## src/rtl/cnt_seg_scan.sv

```systemverilog
// Two-digit multiplexed 7-segment display for a 4-bit counter (0..15).
// Also produces a 15->0 wrap pulse and shows wrap parity on the ones-digit dp.
module cnt_seg_scan #(
  parameter int SCAN_DIV       = 50000,
  parameter bit SEG_ACTIVE_LOW = 1'b1,
  parameter bit AN_ACTIVE_LOW  = 1'b1
) (
  input  logic       clk,
  input  logic       rst_n,
  input  logic [3:0] cnt_in,
  output logic [6:0] seg,
  output logic       dp,
  output logic [1:0] an,
  output logic       wrap_pulse,
  output logic [3:0] cnt_q
);

  localparam int             PW        = $clog2(SCAN_DIV);
  localparam logic [PW-1:0]  PRESC_MAX = PW'(SCAN_DIV - 1);
  localparam logic [6:0]     SEG_OFF   = SEG_ACTIVE_LOW ? 7'h7f : 7'h00;
  localparam logic           DP_OFF    = SEG_ACTIVE_LOW;
  localparam logic [1:0]     AN_OFF    = AN_ACTIVE_LOW ? 2'b11 : 2'b00;

  typedef enum logic {DIG_ONES = 1'b0, DIG_TENS = 1'b1} dig_e;

  dig_e          dsel_q, dsel_d;
  logic [PW-1:0] presc_q, presc_d;
  logic [3:0]    cnt_d;
  logic          wrap_q, wrap_d;
  logic          par_q, par_d;
  logic [6:0]    seg_q, seg_d;
  logic          dp_q, dp_d;
  logic [1:0]    an_q, an_d;

  logic          tens;
  logic [3:0]    ones;
  logic [6:0]    seg_raw;
  logic [1:0]    an_on;
  logic          dp_lit;

  // Active-high {g,f,e,d,c,b,a}; anything outside 0..9 is blank.
  function automatic logic [6:0] seg7(input logic [3:0] d);
    case (d)
      4'd0:    seg7 = 7'b0111111;
      4'd1:    seg7 = 7'b0000110;
      4'd2:    seg7 = 7'b1011011;
      4'd3:    seg7 = 7'b1001111;
      4'd4:    seg7 = 7'b1100110;
      4'd5:    seg7 = 7'b1101101;
      4'd6:    seg7 = 7'b1111101;
      4'd7:    seg7 = 7'b0000111;
      4'd8:    seg7 = 7'b1111111;
      4'd9:    seg7 = 7'b1101111;
      default: seg7 = 7'b0000000;
    endcase
  endfunction

  always_comb begin
    cnt_d   = cnt_in;
    wrap_d  = (cnt_q == 4'd15) && (cnt_in == 4'd0);
    par_d   = par_q ^ wrap_q;

    presc_d = (presc_q == PRESC_MAX) ? '0 : presc_q + 1'b1;
    dsel_d  = dsel_q;
    if (presc_q == PRESC_MAX)
      dsel_d = (dsel_q == DIG_ONES) ? DIG_TENS : DIG_ONES;

    tens = (cnt_q >= 4'd10);
    ones = tens ? cnt_q - 4'd10 : cnt_q;

    // Output register follows the digit selected before this edge.
    seg_raw = 7'b0000000;
    an_on   = 2'b01;
    dp_lit  = 1'b0;
    if (dsel_q == DIG_TENS) begin
      an_on   = 2'b10;
      seg_raw = tens ? seg7(4'd1) : 7'b0000000;
    end else begin
      seg_raw = seg7(ones);
      dp_lit  = par_q;
    end

    seg_d = SEG_ACTIVE_LOW ? ~seg_raw : seg_raw;
    an_d  = AN_ACTIVE_LOW  ? ~an_on   : an_on;
    dp_d  = dp_lit ^ SEG_ACTIVE_LOW;
  end

  always_ff @(posedge clk) begin
    if (!rst_n) begin
      cnt_q   <= 4'd0;
      wrap_q  <= 1'b0;
      par_q   <= 1'b0;
      presc_q <= '0;
      dsel_q  <= DIG_ONES;
      seg_q   <= SEG_OFF;
      dp_q    <= DP_OFF;
      an_q    <= AN_OFF;
    end else begin
      cnt_q   <= cnt_d;
      wrap_q  <= wrap_d;
      par_q   <= par_d;
      presc_q <= presc_d;
      dsel_q  <= dsel_d;
      seg_q   <= seg_d;
      dp_q    <= dp_d;
      an_q    <= an_d;
    end
  end

  assign seg        = seg_q;
  assign dp         = dp_q;
  assign an         = an_q;
  assign wrap_pulse = wrap_q;

endmodule

```

## config.mk

```make
export PLATFORM = asap7
export DESIGN_NAME = cnt_seg_scan
export DESIGN_NICKNAME = d
export VERILOG_FILES = /design/src/rtl/cnt_seg_scan.sv
export SDC_FILE = /design/constraint.sdc
export NUM_CORES = 1
export LEC_CHECK = 0
export ABC_AREA = 0
export BUFFER_PORTS_ARGS = -buffer_cell BUFx4_ASAP7_75t_R
export CORE_ASPECT_RATIO = 0.7
export CORE_MARGIN = 1
export CORE_UTILIZATION = 50
export CORNER = BC
export CTS_CLUSTER_DIAMETER = 15
export CTS_CLUSTER_SIZE = 16
export DETAILED_ROUTE_END_ITERATION = 16
export GPL_TIMING_DRIVEN = 0
export HOLD_SLACK_MARGIN = 2.0
export PLACE_DENSITY_LB_ADDON = 0.08
export SYNTH_ARGS = -nofsm -noshare
export SYNTH_HDL_FRONTEND = slang
export SYNTH_SLANG_ARGS = --single-unit
```

## constraint.sdc

```tcl
# times in ps, capacitances in fF
create_clock -name clk -period 180 [get_ports clk]
set_input_delay 9 -clock clk [delete_from_list [all_inputs] [get_ports clk]]
set_output_delay 9 -clock clk [all_outputs]
set_load 5 [all_outputs]
```

# Word level (Yosys, flattened, before mapping)
# Memories as Yosys holds them, arrays and structs flattened.
# Cells that the tools add are included.
# classes
eq_ne	2
addsub	2
magnitude_cmp	1
n_reduce_logical	3
bitwise_logic	5
muxes	6
# ops
operator	count
$add 16x1->16 const B	1
$eq 16x16->1 const B	1
$mux 7	1
$not 7->7	1
$eq 4x4->1 const B	1
$ge 4x4->1 const B	1
$logic_not 4->1	1
$mux 4	1
$sub 4x4->4 const B	1
$mux 3	1
$mux 1	2
$mux 2	1
$not 1->1	2
$not 2->2	1
$reduce_or 2->1	1
$logic_and 1x1->1	1
$xor 1x1->1	1
# totals
n_memories	1
regBits	33
mem_bits_ro	112
inputBits	6
output_inout_bits	15
elab_cells	28
# memory_table
name	depth	width	rd	rd_ports_with_merged_regs	write_ports	line	text
(name not given)	16	7	1	0	0	43	case (d)

# Depth between registers and ports, before layout
# Gate-level depths: netlist of run 1.
# An unclocked memory read counts as a cell.
# logic_depth
ltp_word	5
depth_mapped	6

# Worst setup path after synthesis of run 1
# OpenSTA, ideal clock, no wires.
# synth_path
path_kind	reg2reg
from	register presc_q[0]
to	register presc_q[13]
setup_slack_ps	-15.4
setup_time_ps	10.1
t_required_ps	169.9
path_buffers	2
stages_incl_launch_ff	7
arrival_ps	185.3
period_less_slack_ps	195.4
cell_sequence	DFFHQNx1 > OR4x1 > BUFx6f > OR4x1 > OA21x2 > BUFx6f > OA211x2
# synth_via
elab_chain_len	2
word_cells_on_any_way	3
classes_between	1 x add/sub; 1 x eq/ne; 1 x reduce/logical
# synth_rtl
element	line	text
start: declaration	27	logic [PW-1:0] presc_q, presc_d;
start signal: assignment	102	presc_q <= presc_d;
parallel branches: the longest is 2 deep, another holds $add 16x1->16	-	
# Several ways; the timed one is not identified.
# A chain may end at the register's enable or synchronous reset.

# Worst setup path after layout of run 1
# layout_path
from	register presc_q[5]
to	register presc_q[11]
# Same word-level chain as after synthesis.

==> impl_metrics.py, run 1 <==
metrics = {
    "run_status": {
        "outcome": "finished clean",
    },
    "timing": {
        "holdWs_ps": 10.4,
        "tightestPinTransition_ps": 39.6,
        "slew_violations": 0,
        "fin_worst_skew_ps": 3.93,
        "setup_violations": 0,
        "max_slew_margin_pct": 87.6,
        "fin_crit_sh_pct": 98.7,
        "min_period_ps": 178,
        "rsz0062_at_grt": "yes",
        "hold_viol_final": 0,
        "fmax_ghz": 5.63,
    },
    "synth": {
        "yosys.area_share.adder_pct": 0.641,
        "syn_nets": 160,
        "syn_inst": 154,
        "ys_warn_count": 1,
        "synth-xor-area-share_pct": 5.49,
        "synth_comb_area_leader": "simple AND/OR/NAND/NOR gates",
        "ys_seq_area_share_pct": 47.0,
        "synth_area_um2": 20.5,
        "syn_avg_cell_area_um2": 0.133,
        "synth-simple-area-share_pct": 27.1,
        "ys_types": 20,
        "synth-seq-cells": 33,
        "synth_compound_area_share_pct": 11.7,
    },
    "floorplanning": {
        "start_util_pct": 52.4,
        "dieArea_um2": 70.9,
        "die_y_um": 7.35,
        "rows": 19,
        "die_x_um": 9.64,
        "io_pins": 21,
        "core-area_um2": 39.1,
    },
    "final_layout": {
        "mostFrequentLayoutCell": "DFFHQNx1",
        "final_cell_mix": "DFFHQNx1, INVx1, BUFx2, BUFx4, AND3x1",
        "diodes": 0,
        "final_nets": 207,
        "fillers": 203,
        "layout-drive-gt1-share_pct": 41.1,
        "syn_to_final_growth_pct": 28.1,
    },
    "route": {
        "drt_wl_total_um": 329,
        "vias_per_cell": 5.83,
        "ant_nets": 0,
        "wl_per_cell_um": 1.37,
        "wl_m4_um": 25,
        "wl_m3_um": 145,
        "drt-m2-wl_um": 147,
        "route.detailed.drc": 0,
        "dr.pass1.iters": 2,
        "vias": 1399,
        "drt_iter0_drc": 45,
    },
    "cts": {
        "cts_buffers": 5,
        "cts.sinks": 33,
        "cts_tree": "built",
        "htreeDepth": 2,
        "cts-root-buf": "BUFx2",
        "path_clk_slew_ps": 27,
        "cts_buffer_depth": 2,
        "clock_latency_ps": 38,
    },
    "min_path": {
        "hold_class": "in2reg",
    },
    "global_routing": {
        "grt_use_total_pct": 6.36,
        "grt_pass1_wl_um": 557,
        "grt_overflow": 0,
        "grt_pass1_vias": 1329,
        "grt_max_degree": 12,
    },
    "power_and_ir_drop": {
        "switching_power_uw": 145,
        "peakVddDrop_v": 0.00551,
        "pwr-share-clk_pct": 38.5,
        "p_int_uw": 453,
        "pwr-share-comb_pct": 13.6,
        "power_uw": 598,
        "p_leak_uw": 0.0171,
        "power_density_nw_per_um2": 22800,
        "power_frac_seq_pct": 47.9,
        "sw_frac_of_total_pct": 24.2,
    },
    "worst_setup_path": {
        "critPathArrivalTime_ps": 208,
        "crit_type": "reg2reg",
        "rrSetupSlack_ps": 2,
        "setup.worst_path.end_class": "flip-flop",
        "cp-start-kind": "flip-flop",
        "path_max_fanout": 5,
        "worst_ep_required_time_ps": 211,
    },
    "job": {
        "max_cap_violations": 0,
    },
    "placement": {
        "gp_congestion": 0.541,
        "dp_hpwl_um": 233,
        "io_buffer_count": 20,
    },
}
-- worst max-delay path: stages (launching register included) --
cell,delay [ps]
DFFHQNx1,53
OR4x1,39
OR4x1,33
BUFx3,16
OAI21x1,8
AND3x1,19
-- timing repair --
action                                  in CTS  in global routing
setup buffers                                7                  3
gates resized for setup                      0                  1
hold endpoints to repair                     8                  0
endpoints found under the setup margin      11                  8
hold buffers                                11                  0
pin swaps                                    3                  5
-- per-stage QoR --
stage          instances  TNS [ps]  utilization [%]  instance area [um2]  setup slack (ps)
2_1_floorplan        154     -28.5                -                 20.5             -14.1
3_3_place_gp         212     -72.0             60.4                 23.6             -20.1
3_5_place_dp         212     -88.5             60.4                 23.6             -21.2
4_1_cts              238     -1.94             66.7                 26.1             -1.94
5_1_grt              240     -2.89             67.1                 26.2             -2.55
6_report             240         0             67.1                 26.2              2.39
-- cell usage after synthesis (all sizes together) --
| master | n | area (um2) |
|---|---|---|
| DFFHQN | 33 | 9.62 |
| INV | 21 | 0.919 |
| AND3 | 12 | 1.05 |
| NAND2 | 11 | 0.962 |
| OR4 | 11 | 1.12 |
| AND2 | 10 | 0.875 |
| OR3 | 10 | 0.875 |
| AO21 | 9 | 0.787 |
| OAI21 | 9 | 1.05 |
| BUF | 8 | 0.729 |
| XOR2 | 5 | 0.802 |
| OR2 | 4 | 0.350 |
| OA211 | 3 | 0.350 |
| OA21 | 2 | 0.204 |
| XNOR2 | 2 | 0.321 |
| AND4 | 1 | 0.102 |
| MAJ | 1 | 0.131 |
| NOR2 | 1 | 0.0875 |
| OR5 | 1 | 0.117 |
-- registers in the layout, summed over array words and instances, names as in the netlist --
signal      count
par_q           1
wrap_pulse      1
dsel_q          1
cnt_q           4
seg             7
an              2
dp              1
presc_q        16
-- final timing paths --
path              start           to  cells after the start
max          presc_q[5]  presc_q[11]                      5
min               rst_n       seg[0]                      4
max reg2reg  presc_q[5]  presc_q[11]                      5
min reg2reg       par_q           dp                      1
-- kinds of logic after synthesis --
kind of cell             count (synthesis)
AO/OA/AOI/OAI                           23
AND/OR/NAND/NOR                         61
buffers and inverters                   29
XOR/XNOR                                 7
flip-flops                              33
adder cells (fa/ha/maj)                  1
-- final cells by class --
| type | count | area (um2) | share of cell area (%) |
|---|---|---|---|
| timing repair buffer | 41 | 3.78 | 14.4 |
| multi-input combinational | 92 | 9.19 | 35.1 |
| clock buffer | 7 | 0.919 | 3.51 |
| clock inverter | 1 | 0.0729 | 0.278 |
| tap | 38 | 1.11 | 4.23 |
| buffer | 7 | 0.598 | 2.28 |
| sequential | 33 | 9.62 | 36.7 |
| inverter | 21 | 0.919 | 3.51 |
-- power by group through the flow --
stage | registers, uW | clock network (uW) | logic [uW]
after detailed placement | 299 | 0 | 70.6
final | 286 | 230 | 81.1
after floorplan | 298 | 0 | 50.1
after global routing | 287 | 238 | 84.3
after CTS | 286 | 231 | 81.3
after global placement | 299 | 0 | 70.0
-- routing by layer --
metal / share of wire (%) / GRT usage (%)
M2: 45 / 14.6
M3: 44 / 11.4
M4: 7.6 / 3.22
M5: 3.3 / 2.12
M6: 0 / 0
M7: 0 / 0
Note: power is estimated with default switching activity, not from simulation.
==> run 2, diff against run 1 <==
--- a/config.mk
+++ b/config.mk
@@ -16,7 +16,7 @@
 export DETAILED_ROUTE_END_ITERATION = 16
 export GPL_TIMING_DRIVEN = 0
 export HOLD_SLACK_MARGIN = 2.0
-export PLACE_DENSITY_LB_ADDON = 0.08
+export PLACE_DENSITY_LB_ADDON = 0.1
 export SYNTH_ARGS = -nofsm -noshare
 export SYNTH_HDL_FRONTEND = slang
 export SYNTH_SLANG_ARGS = --single-unit
==> impl_metrics.py, run 2 (same netlist as run 1, synthesis figures left out) <==
metrics = {
    "run_status": {
        "outcome": "finished clean",
    },
    "min_path": {
        "hold_class": "in2reg",
        "hp-start": "rst_n",
    },
    "power_and_ir_drop": {
        "p_leak_uw": 0.0171,
        "power_density_nw_per_um2": 20200,
        "peakVddDrop_v": 0.00534,
    },
    "final_layout": {
        "largest_register": "presc_q",
        "final_core_util_pct": 66.4,
        "mostFrequentLayoutCell": "DFFHQNx1",
        "syn_to_final_growth_pct": 26.8,
        "layout-drive-gt1-share_pct": 41.4,
        "diodes": 0,
        "largest_register_ff_count": 16,
        "final_nets": 208,
        "final_cell_mix": "DFFHQNx1, INVx1, BUFx2, BUFx4",
    },
    "floorplanning": {
        "die_x_um": 9.64,
        "die_y_um": 7.35,
        "core-area_um2": 39.1,
        "dieArea_um2": 70.9,
        "rows": 19,
        "io_pins": 21,
        "start_util_pct": 52.4,
    },
    "cts": {
        "cts_buffer_depth": 2,
        "clock_latency_ps": 38,
        "path_clk_slew_ps": 24,
        "cts_tree": "built",
        "htreeDepth": 2,
        "cts-root-buf": "BUFx2",
        "cts.sinks": 33,
        "cts_buffers": 5,
    },
    "worst_setup_path": {
        "worstReg2RegStart": "presc_q[0]",
        "setup.worst_path.end_class": "flip-flop",
        "crit_start": "presc_q[0]",
        "critPathArrivalTime_ps": 214,
        "worst_path_max_delay_cell": "DFFHQNx1",
        "critPathMaxStageDelay_ps": 41,
        "cp-start-kind": "flip-flop",
        "path_cells": "OR4x1 -> BUFx6f -> OR4x1 -> OA21x2 -> BUFx6f -> OA211x2",
        "crit_type": "reg2reg",
        "worst_ep_required_time_ps": 216,
        "path_max_fanout": 10,
        "rrSetupSlack_ps": 2,
    },
    "timing": {
        "setup_violations": 0,
        "hold_viol_final": 0,
        "rsz0062_at_grt": "yes",
        "fin_worst_skew_ps": 3.98,
        "holdWs_ps": 10.6,
        "setup_tns_ps": 0,
        "fin_crit_sh_pct": 98.8,
        "slew_violations": 0,
        "tightestPinTransition_ps": 39.8,
        "max_slew_margin_pct": 87.6,
        "min_period_ps": 178,
        "fmax_ghz": 5.62,
    },
    "route": {
        "drt_wl_total_um": 325,
        "wl_per_cell_um": 1.35,
        "route.detailed.drc": 0,
        "drt_iter0_drc": 33,
        "dr.pass1.iters": 2,
        "vias_per_cell": 5.93,
        "ant_nets": 0,
        "vias": 1429,
    },
    "placement": {
        "io_buffer_count": 20,
        "dp_hpwl_um": 235,
        "gp_congestion": 0.531,
    },
    "global_routing": {
        "grt_overflow": 0,
        "grt_pass1_vias": 1348,
        "grt_use_total_pct": 6.41,
        "grt_pass1_wl_um": 559,
        "grt_max_degree": 11,
    },
    "job": {
        "max_cap_violations": 0,
    },
}
-- run 2: cell types whose count changed in the layout (fill, tap and decap cells not counted) --
cell	change
BUFx24	-1
BUFx3	+2
-- run 2: critical path, delay by kind of cell, from the launching register on --
kind / cells / cell delay (ps)
AND/OR/NAND/NOR: 2 / 58
AO/OA/AOI/OAI: 2 / 46
flip-flops: 1 / 41
buffers and inverters: 2 / 30
-- run 2: worst paths after layout --
| check | cells after the start | end |
|---|---|---|
| worst max-delay path | 6 | presc_q[13] |
| worst min-delay path | 4 | seg[0] |
| worst max register to register | 6 | presc_q[13] |
| worst min register to register | 1 | dp |
-- run 2: cell type report --
| class | instances | area (um2) |
|---|---|---|
| inverter | 21 | 0.919 |
| clock buffer | 7 | 0.554 |
| tap | 38 | 1.11 |
| buffer | 7 | 0.671 |
| sequential | 33 | 9.62 |
| multi-input combinational | 92 | 9.19 |
| clock inverter | 1 | 0.0729 |
| fill | 200 | 13.1 |
| timing repair buffer | 42 | 3.81 |
-- run 2: metrics by stage --
stage / area, um2 / total power [uW] / cells / setup slack (ps)
CTS: 25.7 / 525 / 239 / 1.99
finish: 25.9 / 523 / 241 / 2.21
global route: 25.9 / 538 / 241 / -0.739
global placement: 23.6 / 369 / 212 / -19.9
floorplan: 20.5 / 348 / 154 / -14.1
detailed placement: 23.6 / 370 / 212 / -21.6
-- run 2: routing by layer --
layer / track usage [%] / wire length [um] / vias up
M7: 0 / 0 / -
M3: 11.1 / 139 / 74
M6: 0 / 0 / 0
M1: - / - / 604
M4: 3.34 / 32 / 14
M2: 15.1 / 143 / 737
M5: 2.06 / 10 / 0
-- run 2: what timing repair did --
item	4_1_cts	5_1_grt
setup buffers	8	3
pin swaps	1	2
endpoints found under the hold margin	8	0
hold buffers	11	0
resized for setup	0	1
endpoints found under the setup margin	11	3
-- run 2: power breakdown --
group	internal [uW]	total [uW]	switching [uW]	leakage [uW]
clock network	60.7	157	96.3	0.000397
logic	41.9	80.1	38.2	0.0116
registers	283	286	3.69	0.00517
==> run 3, diff against run 2 <==
--- a/config.mk
+++ b/config.mk
@@ -7,14 +7,12 @@
 export LEC_CHECK = 0
 export ABC_AREA = 0
 export BUFFER_PORTS_ARGS = -buffer_cell BUFx4_ASAP7_75t_R
-export CORE_ASPECT_RATIO = 0.7
 export CORE_MARGIN = 1
 export CORE_UTILIZATION = 50
 export CORNER = BC
 export CTS_CLUSTER_DIAMETER = 15
 export CTS_CLUSTER_SIZE = 16
 export DETAILED_ROUTE_END_ITERATION = 16
-export GPL_TIMING_DRIVEN = 0
 export HOLD_SLACK_MARGIN = 2.0
 export PLACE_DENSITY_LB_ADDON = 0.1
 export SYNTH_ARGS = -nofsm -noshare
==> constraint.sdc (replaced) <==
# times in ps, capacitances in fF
create_clock -name clk -period 220 [get_ports clk]
set_input_delay 11 -clock clk [delete_from_list [all_inputs] [get_ports clk]]
set_output_delay 11 -clock clk [all_outputs]
set_load 5 [all_outputs]
==> impl_metrics.py, run 3 (same netlist as run 1, synthesis figures left out) <==
metrics = {
    "run_status": {
        "outcome": "finished clean",
    },
    "worst_setup_path": {
        "path_max_fanout": 9,
        "r2r-end": "presc_q[10]",
        "critPathArrivalTime_ps": 215,
        "crit_type": "reg2reg",
        "reg2reg_depth": 5,
        "rrSetupSlack_ps": 34,
        "cp-start-kind": "flip-flop",
        "worst_ep_required_time_ps": 249,
        "worstReg2RegStart": "presc_q[0]",
        "setup.worst_path.end_class": "flip-flop",
    },
    "placement": {
        "io_buffer_count": 20,
        "gp_congestion": 0.506,
        "dp_hpwl_um": 217,
    },
    "cts": {
        "clock_latency_ps": 36,
        "postCtsSetupBuffers": 0,
        "htreeDepth": 2,
        "cts-root-buf": "BUFx2",
        "cts.sinks": 33,
        "path_clk_slew_ps": 21,
        "cts_buffer_depth": 2,
        "cts_buffers": 5,
        "cts_tree": "built",
    },
    "floorplanning": {
        "die_x_um": 8.40,
        "dieArea_um2": 70.5,
        "start_util_pct": 52.1,
        "die_y_um": 8.40,
        "io_pins": 21,
        "rows": 23,
        "core-area_um2": 39.2,
    },
    "timing": {
        "tightestPinTransition_ps": 56.4,
        "fin_crit_sh_pct": 84.6,
        "setup_violations": 0,
        "min_period_ps": 186,
        "fin_worst_skew_ps": 3.00,
        "max_slew_margin_pct": 82.4,
        "setup_tns_ps": 0,
        "hold_viol_final": 0,
        "holdWs_ps": 7.68,
        "slew_violations": 0,
        "rsz0062_at_grt": "no",
        "fmax_ghz": 5.37,
    },
    "route": {
        "dr.pass1.iters": 2,
        "wl_per_cell_um": 1.27,
        "ant_nets": 0,
        "vias_per_cell": 5.78,
        "route.detailed.drc": 0,
        "drt_wl_total_um": 297,
        "drt_iter0_drc": 51,
        "vias": 1347,
    },
    "final_layout": {
        "mostFrequentLayoutCell": "DFFHQNx1",
        "largest_register_ff_count": 16,
        "largest_register": "presc_q",
        "diodes": 0,
        "fillers": 221,
        "layout-drive-gt1-share_pct": 36.4,
        "syn_to_final_growth_pct": 20.5,
        "final_nets": 192,
        "final_cell_mix": "DFFHQNx1, INVx1, BUFx2, BUFx4, AND3x1",
    },
    "global_routing": {
        "grt_pass1_wl_um": 531,
        "grt_pass1_vias": 1285,
        "grt_max_degree": 17,
        "grt_use_total_pct": 6.05,
        "grt_overflow": 0,
    },
    "power_and_ir_drop": {
        "power_density_nw_per_um2": 16700,
        "p_leak_uw": 0.0149,
        "peakVddDrop_v": 0.00397,
    },
    "min_path": {
        "hold_class": "in2reg",
        "holdPathStages": 3,
        "hp-start": "rst_n",
        "holdPathEnd": "dsel_q",
    },
    "job": {
        "max_cap_violations": 0,
    },
}
run 3: per-layer routing:
metal / part of all wire, % / routed length, um / vias to the layer above / GRT usage [%]
M1: - / - / 572 / -
M2: 40 / 120 / 697 / 12.9
M3: 48 / 144 / 59 / 11.2
M4: 6.7 / 20 / 19 / 2.94
M5: 3.4 / 10 / 0 / 2.77
M7: 0 / 0 / - / 0
M6: 0 / 0 / 0 / 0
run 3: critical path, stage by stage (launching register included):
cell,delay (ps)
DFFHQNx1,51
OR4x1,32
BUFx3,20
OR4x1,35
XOR2x2,27
AND2x2,14
run 3: how the worst max path moves through the flow:
stage | startpoint | to | slack [ps] | cells past startpoint
after CTS | presc_q[0] | presc_q[10] | 34 | 5
after global routing | presc_q[0] | presc_q[10] | 29 | 5
after detailed placement | presc_q[0] | presc_q[10] | 32 | 5
after floorplan | presc_q[0] | presc_q[13] | 25 | 6
after global placement | presc_q[0] | presc_q[10] | 34 | 5
final | presc_q[0] | presc_q[10] | 34 | 5
run 3: area by class of cell:
| class | instances | area (um2) | area share (%) |
|---|---|---|---|
| Tap cell | 46 | 1.34 | 5.44 |
| Clock buffer | 8 | 0.583 | 2.37 |
| Sequential cell | 33 | 9.62 | 39.0 |
| Timing Repair Buffer | 33 | 3.00 | 12.2 |
| Multi-Input combinational cell | 92 | 9.19 | 37.3 |
| Inverter | 21 | 0.919 | 3.73 |
run 3: stage by stage:
| stage | power [uW] | instance area [um2] | util, % | worst slack [ps] | cells |
|---|---|---|---|---|---|
| detailed placement | 300 | 23.2 | 59.1 | 32.1 | 213 |
| global placement | 299 | 23.2 | 59.1 | 33.5 | 213 |
| floorplan | 285 | 20.5 | - | 24.6 | 154 |
| finish | 413 | 24.7 | 62.8 | 33.9 | 233 |
| CTS | 414 | 24.4 | 62.1 | 33.7 | 229 |
| global route | 426 | 24.7 | 62.8 | 29.0 | 233 |
run 3: power breakdown:
group / internal, uW / switching (uW) / leakage, uW
clock network: 47.9 / 70.1 / 0.000348
registers: 231 / 7.08 / 0.00517
logic: 30.6 / 25.8 / 0.00936
total: 310 / 103 / 0.0149
run 3: what timing repair did:
item,in CTS,in global routing
endpoints found under the hold margin,13,4
hold buffers,8,4
resized for setup,0,0
